<file path="src/rtl/reset_pkg.sv">
// Shared types for the reset sequencer: FSM states, reset-cause encoding and
// the counter-width helper used to size the hold and watchdog counters.
package reset_pkg;

    typedef enum logic [1:0] {
        ASSERT = 2'd0,
        HOLD   = 2'd1,
        RUN    = 2'd2
    } state_e;

    typedef enum logic [1:0] {
        CAUSE_POR  = 2'd0,
        CAUSE_SOFT = 2'd1,
        CAUSE_WDOG = 2'd2
    } cause_e;

    // A counter for n states needs $clog2(n) bits, but never less than one.
    function automatic int cnt_width(input int n);
        return (n > 32'sd1) ? $clog2(n) : 32'sd1;
    endfunction

endpackage

</file>
<file path="src/rtl/reset_sync.sv">
// Async-assert / sync-deassert flop chain; the output goes high STAGES clock
// edges after rst_n releases and drops immediately when rst_n falls.
module reset_sync #(
    parameter int STAGES = 2
) (
    input  logic clk,
    input  logic rst_n,
    output logic sync_rst_n
);

    logic [STAGES-1:0] chain_r;

    // Shift ones in from the bottom once the board reset is released.
    always_ff @(posedge clk or negedge rst_n) begin
        if (!rst_n) begin
            chain_r <= {STAGES{1'b0}};
        end else begin
            chain_r <= {chain_r[STAGES-2:0], 1'b1};
        end
    end

    assign sync_rst_n = chain_r[STAGES-1];

endmodule

</file>
<file path="src/rtl/reset_sequencer.sv">
// System reset sequencer: synchronised POR release with a minimum hold time,
// plus software-requested and watchdog resets with cause reporting.
module reset_sequencer
    import reset_pkg::*;
#(
    parameter int SYNC_STAGES = 2,
    parameter int HOLD_CYCLES = 4,
    parameter int WDOG_CYCLES = 256
) (
    input  logic       clk,
    input  logic       rst_n,
    input  logic       soft_rst_req,
    input  logic       wdog_en,
    input  logic       wdog_kick,
    output logic       sys_rst_n,
    output logic       rst_done,
    output logic [1:0] rst_cause,
    output logic       busy
);

    localparam int HOLD_W = cnt_width(HOLD_CYCLES);
    localparam int WDOG_W = cnt_width(WDOG_CYCLES);
    localparam logic [HOLD_W-1:0] HOLD_LAST = HOLD_W'(HOLD_CYCLES - 32'sd1);
    localparam logic [WDOG_W-1:0] WDOG_LAST = WDOG_W'(WDOG_CYCLES - 32'sd1);

    state_e            state_r;
    cause_e            rst_cause_r;
    logic [HOLD_W-1:0] hold_cnt_r;
    logic [WDOG_W-1:0] wdog_cnt_r;
    logic              sys_rst_n_r;
    logic              rst_done_r;
    logic              busy_r;
    logic              sync_rel_s;
    logic              wdog_expire_s;

    reset_sync #(
        .STAGES(SYNC_STAGES)
    ) u_reset_sync (
        .clk        (clk),
        .rst_n      (rst_n),
        .sync_rst_n (sync_rel_s)
    );

    // Watchdog expiry; a kick on the terminal cycle suppresses it.
    always_comb begin
        wdog_expire_s = 1'b0;
        if ((state_r == RUN) && wdog_en && !wdog_kick && (wdog_cnt_r == WDOG_LAST)) begin
            wdog_expire_s = 1'b1;
        end else begin
            wdog_expire_s = 1'b0;
        end
    end

    // Sequencer FSM with registered reset, done pulse, cause and busy outputs.
    always_ff @(posedge clk or negedge rst_n) begin
        if (!rst_n) begin
            state_r     <= ASSERT;
            rst_cause_r <= CAUSE_POR;
            hold_cnt_r  <= {HOLD_W{1'b0}};
            wdog_cnt_r  <= {WDOG_W{1'b0}};
            sys_rst_n_r <= 1'b0;
            rst_done_r  <= 1'b0;
            busy_r      <= 1'b1;
        end else begin
            rst_done_r <= 1'b0;
            case (state_r)
                ASSERT: begin
                    hold_cnt_r <= {HOLD_W{1'b0}};
                    wdog_cnt_r <= {WDOG_W{1'b0}};
                    if (sync_rel_s) begin
                        state_r <= HOLD;
                    end
                end
                HOLD: begin
                    wdog_cnt_r <= {WDOG_W{1'b0}};
                    if (hold_cnt_r == HOLD_LAST) begin
                        state_r     <= RUN;
                        sys_rst_n_r <= 1'b1;
                        rst_done_r  <= 1'b1;
                        busy_r      <= 1'b0;
                    end else begin
                        hold_cnt_r <= hold_cnt_r + HOLD_W'(1);
                    end
                end
                RUN: begin
                    // Soft request has priority over a simultaneous expiry.
                    if (soft_rst_req) begin
                        state_r     <= HOLD;
                        rst_cause_r <= CAUSE_SOFT;
                        hold_cnt_r  <= {HOLD_W{1'b0}};
                        wdog_cnt_r  <= {WDOG_W{1'b0}};
                        sys_rst_n_r <= 1'b0;
                        busy_r      <= 1'b1;
                    end else if (wdog_expire_s) begin
                        state_r     <= HOLD;
                        rst_cause_r <= CAUSE_WDOG;
                        hold_cnt_r  <= {HOLD_W{1'b0}};
                        wdog_cnt_r  <= {WDOG_W{1'b0}};
                        sys_rst_n_r <= 1'b0;
                        busy_r      <= 1'b1;
                    end else if (!wdog_en || wdog_kick) begin
                        wdog_cnt_r <= {WDOG_W{1'b0}};
                    end else begin
                        wdog_cnt_r <= wdog_cnt_r + WDOG_W'(1);
                    end
                end
                default: begin
                    state_r     <= ASSERT;
                    hold_cnt_r  <= {HOLD_W{1'b0}};
                    wdog_cnt_r  <= {WDOG_W{1'b0}};
                    sys_rst_n_r <= 1'b0;
                    busy_r      <= 1'b1;
                end
            endcase
        end
    end

    assign sys_rst_n = sys_rst_n_r;
    assign rst_done  = rst_done_r;
    assign rst_cause = rst_cause_r;
    assign busy      = busy_r;

endmodule
</file>
<file path="config.mk">
export PLATFORM = asap7
export DESIGN_NAME = reset_sequencer
export DESIGN_NICKNAME = d
export VERILOG_FILES = /design/src/rtl/reset_pkg.sv /design/src/rtl/reset_sync.sv /design/src/rtl/reset_sequencer.sv
export SDC_FILE = /design/constraint.sdc
export NUM_CORES = 1
export LEC_CHECK = 0
export CAP_MARGIN = 20
export CORE_ASPECT_RATIO = 1.5
export CORE_MARGIN = 1.2
export CORE_UTILIZATION = 25
export CORNER = TC
export DETAILED_ROUTE_END_ITERATION = 10
export DONT_BUFFER_PORTS = 1
export PLACE_DENSITY = 0.46
export RECOVER_POWER = 50
export SYNTH_ARGS = -nofsm -noshare
export SYNTH_HDL_FRONTEND = slang
export SYNTH_SLANG_ARGS = --single-unit
</file>
<file path="constraint.sdc">
# times in ps, capacitances in fF
create_clock -name clk -period 500 [get_ports clk]
set_input_delay 25 -clock clk [delete_from_list [all_inputs] [get_ports clk]]
set_output_delay 25 -clock clk [all_outputs]
set_load 2 [all_outputs]
</file>
==> flow_summary_export.csv, run 1 <==
group,metric,value,unit
global_route,grt_pass1_wl,319,um
outcome,status,"finished clean",
yosys,syn_avg_cell_area,0.156,um^2
global_route,grtUsageTotal,0.0281,
cells_and_area,seqCellArea,7.20,um^2
pwr,comb_power_share,0.291,
timing,max_freq,3270,MHz
timing,hold_slack,3.06,ps
place,gp_congestion,0.456,
routing,firstDrtPassIters,2,
timing,fin_worst_skew,4.96,ps
yosys,ys_seq_elements,19,
cells_and_area,fin_cells,166,
routing,first_iter_violations,27,
routing,viasPerCell,4.41,
yosys,syn_inst,79,
routing,drc,0,
timing,report.final.slew_viol_count,0,
yosys,synth.distinct_cells,20,
worst_setup_path,critPathKind,"flop to flop",
worst_setup_path,cp.arrival,350,ps
yosys,synth_area,12.3,um^2
worst_setup_path,critical_path.slowest_cell,"DFFASRHQNx1",
routing,wl_per_cell,1.11,um
yosys,synth_warnings,1,
clock_network,clock_path_buffers,2,
worst_setup_path,crit_fanout,8,
place,dp.final_hpwl,137,um
pwr,clkPwrFrac,0.239,
floorplan,start_util,0.259,
worst_setup_path,max_stage_delay,80,ps
worst_setup_path,crit_path_start_kind,"flop",
pwr,internal_power,0.0000787,W
timing,fin_crit_sh,0.612,
worst_setup_path,crit_path_end_kind,"flop",
worst_setup_path,cp_common_cell,"OR5x1",
cells_and_area,multiInputGateArea,4.29,um^2
floorplan,coreArea,47.5,um^2
routing,vias,732,
pwr,power.leakage,8.33,nW
pwr,finalPower,0.000119,W
clock_network,clk_pin_slew_worst_paths,32,ps
clock_network,insertion_delay,47,ps
floorplan,io_pins,10,
timing,relSlewSlack,0.804,
routing,routed_wl,184,um
cells_and_area,area_growth,26.0,%
global_route,grt_pass1_vias,749,
floorplan,die_h,11.0,um
floorplan,fp.dieArea,89.3,um^2
cells_and_area,drive_above_1_share,0.212,
floorplan,die_x,8.13,um
global_route,overflow,0,
pwr,p_sw,0.0000405,W
pwr,peakVddDrop,2.21,mV
clock_network,cts_tree,"done",
pwr,pwr-share-seq,0.470,
place,dp_cells,157,
clock_network,root_buffer,"BUFx2",
worst_hold_path,min_path_type,"input pin to async pin",
routing,drtAntennaViolNets,0,
worst_setup_path,worst_ep_required_time,544,ps
timing,hold_viol_final,0,
yosys,synth_seq_area_share,0.586,
clock_network,htree_levels,1,
clock_network,cts_num_sinks,19,
cells_and_area,nets,110,
timing,setup_viol,0,
clock_network,post-cts-setup-buffer-count,0,
pwr,power.density,7700,nW/um^2
clock_network,cts-buffers-inserted,3,
worst_setup_path,crit_family,"simple AND/OR/NAND/NOR gates",
flow_run,max-cap-violations,0,
place,port_buffers,0,
cells_and_area,antenna_cells,0,
floorplan,rows,31,
pwr,p_sw_frac,0.340,
worst_setup_path,crit_chain,"OR5x1 -> OR3x1 -> OR5x1 -> AO32x1",
timing,worst_pin_slew,62.7,ps
cells_and_area,final_util,0.326,
global_route,grt_start_max_net_pins,12,
timing,rsz0062_at_grt,"no",
worst_setup_path,cp_num_buf_inv,0,
cells_and_area,n_fill_cell,253,
timing,period_needed,306,ps
timing,setup_tns,0,ps
worst reg2reg max path, stage by stage (launching register included):
cell and delay [ps]:
DFFASRHQNx1 80, OR5x1 63, OR3x1 43, OR5x1 75
AO32x1 43
layer usage:
layer  up-vias  track usage  wire length (um)
M7           -            0                 0
M6           0            0                 0
M5           0       0.0132                 4
M4           3       0.0109                10
M3          24       0.0543                90
M2         419       0.0593                78
M1         286            -                 -
kinds of logic after synthesis:
| kind of cell | Yosys count | synth area share |
|---|---|---|
| AND/OR/NAND/NOR | 31 | 0.225 |
| other | 1 | 0.00356 |
| buffers and inverters | 15 | 0.0617 |
| flip-flops | 19 | 0.586 |
| AO/OA/AOI/OAI | 12 | 0.110 |
| XOR/XNOR | 1 | 0.0130 |
placed cells by master (no fill, tap or decap), drive strengths merged:
| cell type | netlist | final |
|---|---|---|
| TIEHI | 1 | 20 |
| AOI221 | 1 | 1 |
| OR2 | 2 | 2 |
| AO32 | 2 | 2 |
| DFFASRHQN | 19 | 19 |
| XOR2 | 1 | 1 |
| BUF | 3 | 9 |
| AOI21 | 1 | 1 |
| OA211 | 1 | 1 |
| NOR2 | 1 | 1 |
| OA21 | 3 | 3 |
| AND3 | 8 | 8 |
| OAI21 | 1 | 1 |
| AO21 | 3 | 3 |
| INV | 12 | 12 |
| NAND2 | 9 | 9 |
| OR3 | 3 | 3 |
| AND2 | 6 | 6 |
| OR5 | 2 | 2 |
state kept, by name (all words and copies together), names as in the netlist:
signal                flops
busy                      1
hold_cnt_r                2
rst_cause                 2
rst_done                  1
state_r                   2
sys_rst_n                 1
u_reset_sync.chain_r      2
wdog_cnt_r                8
per-stage QoR:
step	setup slack, ps	area [um^2]
6_report	194	15.5
2_1_floorplan	211	13.1
3_5_place_dp	195	14.7
5_1_grt	184	15.5
4_1_cts	192	15.5
3_3_place_gp	196	14.7
cell type report:
class                   instances  share of cell area
multi-input cells              44               0.277
clock buffers                   4              0.0273
repair buffers                  5              0.0235
flip-flops and latches         19               0.465
inverters                      12              0.0339
well taps                      62               0.117
tie cells                      20              0.0565
synthesized netlist by cell type, drive strengths merged:
cell,instances,area share
AND2,6,0.043
AND3,8,0.057
AO21,3,0.021
AO32,2,0.019
AOI21,1,0.0095
AOI221,1,0.017
BUF,3,0.019
DFFASRHQN,19,0.59
INV,12,0.043
NAND2,9,0.064
NOR2,1,0.0071
OA21,3,0.025
OA211,1,0.0095
OAI21,1,0.0095
OR2,2,0.014
OR3,3,0.021
OR5,2,0.019
TIEHI,1,0.0036
XOR2,1,0.013
what timing repair did:
action	in CTS	in global routing
endpoints found under the hold margin	21	0
resized for setup	0	0
hold buffers	5	0
power by group through the flow:
stage	clock network [W]	registers [W]	logic, W
6_report	0.0000285	0.0000560	0.0000346
5_1_grt	0.0000302	0.0000570	0.0000372
4_1_cts	0.0000294	0.0000563	0.0000352
3_5_place_dp	0	0.0000576	0.0000336
3_3_place_gp	0	0.0000573	0.0000333
2_1_floorplan	0	0.0000562	0.0000316
path summary, 6_finish.rpt:
kind | startpoint | end | slack [ps] | cells after the start
worst max-delay path | wdog_cnt_r[0]$_DFF_PN0_ | hold_cnt_r[1]$_DFFE_PN0P_ | 194 | 4
worst min-delay path | rst_n | wdog_cnt_r[6]$_DFF_PN0_ | 3 | 3
worst max register to register | wdog_cnt_r[0]$_DFF_PN0_ | hold_cnt_r[1]$_DFFE_PN0P_ | 194 | 4
worst min register to register | u_reset_sync.chain_r[0]$_DFF_PN0_ | u_reset_sync.chain_r[1]$_DFF_PN0_ | 45 | 1
max in group asynchronous | rst_n | state_r[1]$_DFFE_PN0P_ | 436 | 4
min in group clk | soft_rst_req | rst_cause[1]$_DFFE_PN0P_ | 7 | 3
Note: power is estimated with default switching activity, not from simulation.
==> run 2: changes to the inputs <==
- ABC_AREA: not set -> 1
- clock period: 500 -> 310 ps (I/O delays scaled with it)
==> run 2 against run 1 <==
Effect of this change: power is 73% higher; register-to-register slack worse by 150 ps; sequential power is 69% higher; largest cell class unchanged.
==> flow_summary_export.csv, run 2 <==
group,metric,value,unit
floorplan,io_pins,10,
yosys,synth.distinct_cells,18,
clock_network,cts_resized,0,
routing,routed_wl,215,um
routing,wl_per_cell,1.11,um
place,dp.final_hpwl,169,um
pwr,peakVddDrop,2.25,mV
worst_setup_path,crit_fanout,7,
yosys,synth_seq_area_share,0.498,
cells_and_area,n_fill_cell,283,
yosys,ys_seq_elements,19,
worst_setup_path,cp.arrival,295,ps
global_route,grtUsageTotal,0.0301,
clock_network,cts_hold_buffers,8,
outcome,status,"finished clean",
worst_setup_path,crit_path_start_kind,"flop",
yosys,syn_inst,97,
floorplan,fp.dieArea,101,um^2
worst_setup_path,critical_path.slowest_cell,"DFFASRHQNx1",
clock_network,clk_pin_slew_worst_paths,31,ps
routing,drc,0,
timing,fin_crit_sh,0.865,
routing,drtAntennaViolNets,0,
pwr,power.leakage,9.45,nW
routing,vias,815,
timing,max_freq,3730,MHz
worst_hold_path,min_path_type,"input pin to async pin",
clock_network,post-cts-setup-buffer-count,0,
clock_network,root_buffer,"BUFx2",
cells_and_area,area_growth,24.3,%
worst_setup_path,worst_r2r_path_depth,7,
cells_and_area,nets,133,
timing,period_needed,268,ps
floorplan,coreArea,54.9,um^2
timing,relSlewSlack,0.756,
cells_and_area,final_cell_mix,"TIEHIx1, INVx1, DFFASRHQNx1",
clock_network,htree_levels,1,
cells_and_area,antenna_cells,0,
cells_and_area,regMostFlops,"wdog_cnt_r",
yosys,async_reset_ff_frac,1.00,
worst_setup_path,reg2reg_from,"state_r[1]$_DFFE_PN0P_",
timing,worst_pin_slew,78.2,ps
timing,hold_slack,1.94,ps
floorplan,start_util,0.264,
timing,timing.final.ws_setup,41.8,ps
cells_and_area,largest_reg_flops,8,
clock_network,cts_num_sinks,19,
routing,viasPerCell,4.22,
place,pre_cts_ws,42.2,ps
timing,hold_viol_final,0,
yosys,synth_top_area_share,0.498,
global_route,overflow,0,
place,gp_congestion,0.482,
timing,report.final.slew_viol_count,0,
worst_setup_path,crit_chain,"INVx3 -> NAND2x2 -> NOR2x1 -> INVx1 -> AOI21x1 -> NAND2x2 -> NOR2x1",
floorplan,die_x,8.61,um
worst_setup_path,worst_ep_required_time,337,ps
timing,fin_worst_skew,4.03,ps
clock_network,cts_tree,"done",
worst_setup_path,crit_path_end_kind,"flop",
pwr,power.density,11500,nW/um^2
worst_setup_path,cp_num_buf_inv,2,
yosys,synth_area,14.5,um^2
timing,rsz0062_at_grt,"no",
clock_network,insertion_delay,46,ps
place,port_buffers,0,
global_route,grt_pass1_wl,388,um
global_route,grt_start_max_net_pins,19,
clock_network,clock_path_buffers,2,
cells_and_area,final_common_cell,"TIEHIx1",
yosys,syn_avg_cell_area,0.149,um^2
cells_and_area,drive_above_1_share,0.197,
worst_setup_path,critPathKind,"flop to flop",
worst_setup_path,reg2reg_to,"wdog_cnt_r[6]$_DFF_PN0_",
worst_setup_path,r2r_setup_slack,42,ps
yosys,synthTopCellsByArea,"DFFASRHQNx1, NOR2x1, INVx1, NAND2x1, XNOR2x2",
worst_setup_path,max_stage_delay,89,ps
worst_setup_path,crit_family,"flip-flops",
floorplan,die_h,11.7,um
flow_run,max-cap-violations,0,
routing,first_iter_violations,2,
yosys,yosys.area.top_type,"DFFASRHQNx1",
yosys,synth.cells.most_frequent,"DFFASRHQNx1, INVx1, NOR2x1",
timing,setup_tns,0,ps
yosys,synth_warnings,1,
routing,firstDrtPassIters,2,
clock_network,cts-buffers-inserted,3,
timing,setup_viol,0,
yosys,ys.flop_type,"DFFASRHQNx1",
global_route,grt_pass1_vias,854,
floorplan,rows,33,
run 2: changes by cell type after synthesis, sizes merged, moves of 3 or more:
cell | previous run | this run
OAI21 | 1 | 4
XNOR2 | 0 | 3
NOR2 | 1 | 21
OR3 | 3 | 0
AOI21 | 1 | 4
AND3 | 8 | 2
INV | 12 | 20
OA21 | 3 | 0
AND2 | 6 | 0
run 2: worst max path at each step:
stage,startpoint,to,slack [ps],depth (start not counted)
finish,state_r[1]$_DFFE_PN0P_,wdog_cnt_r[6]$_DFF_PN0_,42,7
global route,state_r[1]$_DFFE_PN0P_,wdog_cnt_r[7]$_DFF_PN0_,29,7
CTS,state_r[1]$_DFFE_PN0P_,wdog_cnt_r[7]$_DFF_PN0_,41,7
detailed placement,state_r[1]$_DFFE_PN0P_,wdog_cnt_r[5]$_DFF_PN0_,42,7
global placement,state_r[1]$_DFFE_PN0P_,wdog_cnt_r[6]$_DFF_PN0_,43,7
floorplan,state_r[1]$_DFFE_PN0P_,wdog_cnt_r[1]$_DFF_PN0_,67,7
run 2: layer usage:
| layer | global-route usage | wire [um] | share of wire | up-vias |
|---|---|---|---|---|
| M7 | 0 | 0 | 0 | - |
| M6 | 0 | 0 | 0 | 0 |
| M5 | 0.0155 | 8 | 0.037 | 0 |
| M4 | 0.00957 | 13 | 0.060 | 8 |
| M3 | 0.0615 | 109 | 0.51 | 27 |
| M2 | 0.0604 | 83 | 0.39 | 453 |
| M1 | - | - | - | 327 |
run 2: cell families (layout without fill, tap and decap cells):
| group | Yosys count | after routing | share of synthesized area |
|---|---|---|---|
| compound gates | 13 | 13 | 0.0988 |
| xor+xnor | 6 | 6 | 0.0665 |
| simple gates | 37 | 37 | 0.263 |
| buf+inv | 21 | 32 | 0.0706 |
| flops | 19 | 19 | 0.498 |
| other cells | 1 | 20 | 0.00302 |
run 2: worst min-delay path: cells and delay by family:
| kind | cells | cell delay [ps] |
|---|---|---|
| buf+inv | 4 | 64 |
run 2: cell type report:
type | instances | area (um^2) | share of cell area
multi-input combinational | 56 | 6.20 | 0.345
tap | 66 | 1.92 | 0.107
timing repair buffer | 8 | 0.583 | 0.0324
sequential | 19 | 7.20 | 0.401
inverter | 20 | 0.904 | 0.0503
tie | 20 | 0.875 | 0.0487
clock buffer | 4 | 0.292 | 0.0162
run 2: power breakdown:
group,switching [W],internal [W],total (W)
registers,0.0000153,0.0000796,0.0000949
logic,0.0000505,0.0000262,0.0000767
clock network,0.0000217,0.0000132,0.0000349
run 2: per-stage QoR:
stage | util | area, um^2 | total power [W] | cells
floorplan | - | 15.3 | 0.000168 | 116
global placement | 0.312 | 17.1 | 0.000171 | 181
detailed placement | 0.312 | 17.1 | 0.000172 | 181
CTS | 0.328 | 18.0 | 0.000210 | 193
global route | 0.328 | 18.0 | 0.000218 | 193
finish | 0.328 | 18.0 | 0.000207 | 193
==> run 3: changes to the inputs <==
- CTS_BUF_LIST: not set -> BUFx16f_ASAP7_75t_R
==> run 3 against run 2 <==
Effect of this change: power increased by 29%; setup slack improved by 4.0 ps; fmax increased by 1.5%; critical path type unchanged; largest cell class unchanged.
==> flow_summary_export.csv, run 3 (synthesis gave the netlist of run 2 again) <==
group,metric,value,unit
floorplan,fp.dieArea,101,um^2
clock_network,htree_levels,1,
timing,worst_pin_slew,84.1,ps
timing,max_freq,3780,MHz
floorplan,die_x,8.61,um
floorplan,io_pins,10,
timing,period_needed,264,ps
clock_network,cts_num_sinks,19,
worst_setup_path,crit_path_end_kind,"flop",
routing,vias,799,
flow_run,max-cap-violations,0,
cells_and_area,final_cell_mix,"INVx1, TIEHIx1, DFFASRHQNx1",
place,dp.final_hpwl,169,um
clock_network,cts-buffers-inserted,3,
floorplan,start_util,0.264,
pwr,internal_power,0.000174,W
cells_and_area,area_growth,26.7,%
worst_setup_path,max_stage_delay,82,ps
worst_setup_path,cp.arrival,281,ps
global_route,grt_pass1_wl,381,um
timing,relSlewSlack,0.737,
routing,firstDrtPassIters,2,
cells_and_area,final_util,0.334,
worst_setup_path,crit_path_start_kind,"flop",
pwr,p_sw,0.0000937,W
cells_and_area,antenna_cells,0,
place,gp_congestion,0.482,
cells_and_area,drive_above_1_share,0.156,
routing,drc,0,
global_route,grt_start_max_net_pins,20,
cells_and_area,largest_reg_flops,8,
worst_hold_path,min_path_type,"input pin to flop",
clock_network,insertion_delay,37,ps
timing,fin_worst_skew,1.63,ps
floorplan,rows,33,
outcome,status,"finished clean",
cells_and_area,fin_cells,188,
global_route,grt_pass1_vias,822,
place,dp_cells,181,
clock_network,clock_path_buffers,2,
timing,setup_tns,0,ps
pwr,power.density,14600,nW/um^2
pwr,p_sw_frac,0.351,
routing,first_iter_violations,8,
timing,fin_crit_sh,0.852,
routing,drtAntennaViolNets,0,
timing,report.final.slew_viol_count,0,
worst_setup_path,crit_fanout,7,
pwr,comb_power_share,0.284,
pwr,power.leakage,10.4,nW
floorplan,coreArea,54.9,um^2
clock_network,clk_pin_slew_worst_paths,10,ps
clock_network,root_buffer,"BUFx16f",
worst_setup_path,crit_chain,"INVx3 -> NAND2x2 -> NOR2x1 -> INVx1 -> AOI21x1 -> NAND2x2 -> NOR2x1",
routing,wl_per_cell,1.13,um
worst_setup_path,critPathKind,"flop to flop",
worst_setup_path,worst_ep_required_time,327,ps
worst_setup_path,cp_num_buf_inv,2,
worst_setup_path,crit_family,"simple AND/OR/NAND/NOR gates",
timing,rsz0062_at_grt,"no",
clock_network,cts_tree,"done",
pwr,pwr-share-seq,0.359,
cells_and_area,nets,128,
cells_and_area,regMostFlops,"wdog_cnt_r",
place,port_buffers,0,
worst_setup_path,critical_path.slowest_cell,"DFFASRHQNx1",
pwr,clkPwrFrac,0.358,
pwr,peakVddDrop,3.17,mV
global_route,grtUsageTotal,0.0300,
timing,hold_viol_final,0,
floorplan,die_h,11.7,um
cells_and_area,n_fill_cell,278,
routing,viasPerCell,4.25,
global_route,overflow,0,
routing,routed_wl,212,um
timing,setup_viol,0,
[run 3: cell types whose count changed in the layout (fill, tap and decap cells not counted)]
cell and change:
BUFx2 -9, BUFx16f +3, INVx1 +1
[run 3: repair_timing]
action / 4_1_cts / 5_1_grt
setup buffers: 0 / 0
endpoints found under the hold margin: 20 / 0
hold buffers: 3 / 0
gates resized for setup: 0 / 0
[run 3: worst paths after layout]
check | start | end | slack, ps | depth (start not counted)
hold reg to reg | u_reset_sync.chain_r[0]$_DFF_PN0_ | u_reset_sync.chain_r[1]$_DFF_PN0_ | 47 | 1
min in group asynchronous | rst_n | u_reset_sync.chain_r[0]$_DFF_PN0_ | 7 | 2
setup reg to reg | state_r[1]$_DFFE_PN0P_ | wdog_cnt_r[7]$_DFF_PN0_ | 46 | 7
setup / recovery | state_r[1]$_DFFE_PN0P_ | wdog_cnt_r[7]$_DFF_PN0_ | 46 | 7
max in group asynchronous | rst_n | busy$_DFFE_PN1P_ | 258 | 2
hold / removal | soft_rst_req | rst_cause[0]$_DFFE_PN0P_ | 0.7 | 2
[run 3: area by class of cell]
cell class / instances / area, um^2 / area share
Clock buffer: 3 / 0.962 / 0.0525
Timing Repair Buffer: 3 / 0.219 / 0.0119
Multi-Input combinational cell: 56 / 6.20 / 0.338
Tie cell: 20 / 0.875 / 0.0477
Tap cell: 66 / 1.92 / 0.105
Sequential cell: 19 / 7.20 / 0.393
Clock inverter: 1 / 0.0437 / 0.00239
Inverter: 20 / 0.904 / 0.0493
[run 3: power groups by stage]
stage / registers [W] / logic [W] / clock network, W
4_1_cts: 0.0000964 / 0.0000772 / 0.0000971
2_1_floorplan: 0.0000914 / 0.0000761 / 0
5_1_grt: 0.0000977 / 0.0000815 / 0.0000996
3_3_place_gp: 0.0000970 / 0.0000744 / 0
6_report: 0.0000959 / 0.0000758 / 0.0000956
3_5_place_dp: 0.0000975 / 0.0000747 / 0
[run 3: through the flow]
stage          power [W]  instance area, um^2  hold WS, ps  worst slack, ps
6_report        0.000267                 18.3        0.738             45.8
5_1_grt         0.000279                 18.3         1.11             34.1
4_1_cts         0.000271                 18.3        0.301             45.8
3_5_place_dp    0.000172                 17.1        -7.25             42.2
3_3_place_gp    0.000171                 17.1        -6.95             43.0
2_1_floorplan   0.000168                 15.3        -11.2             66.6
[run 3: per-layer routing]
layer | wire (um) | track usage | vias to the layer above
M1 | - | - | 317
M2 | 83 | 0.0608 | 445
M3 | 104 | 0.0574 | 25
M4 | 15 | 0.0140 | 12
M5 | 8 | 0.0155 | 0
M6 | 0 | 0 | 0
M7 | 0 | 0 | -
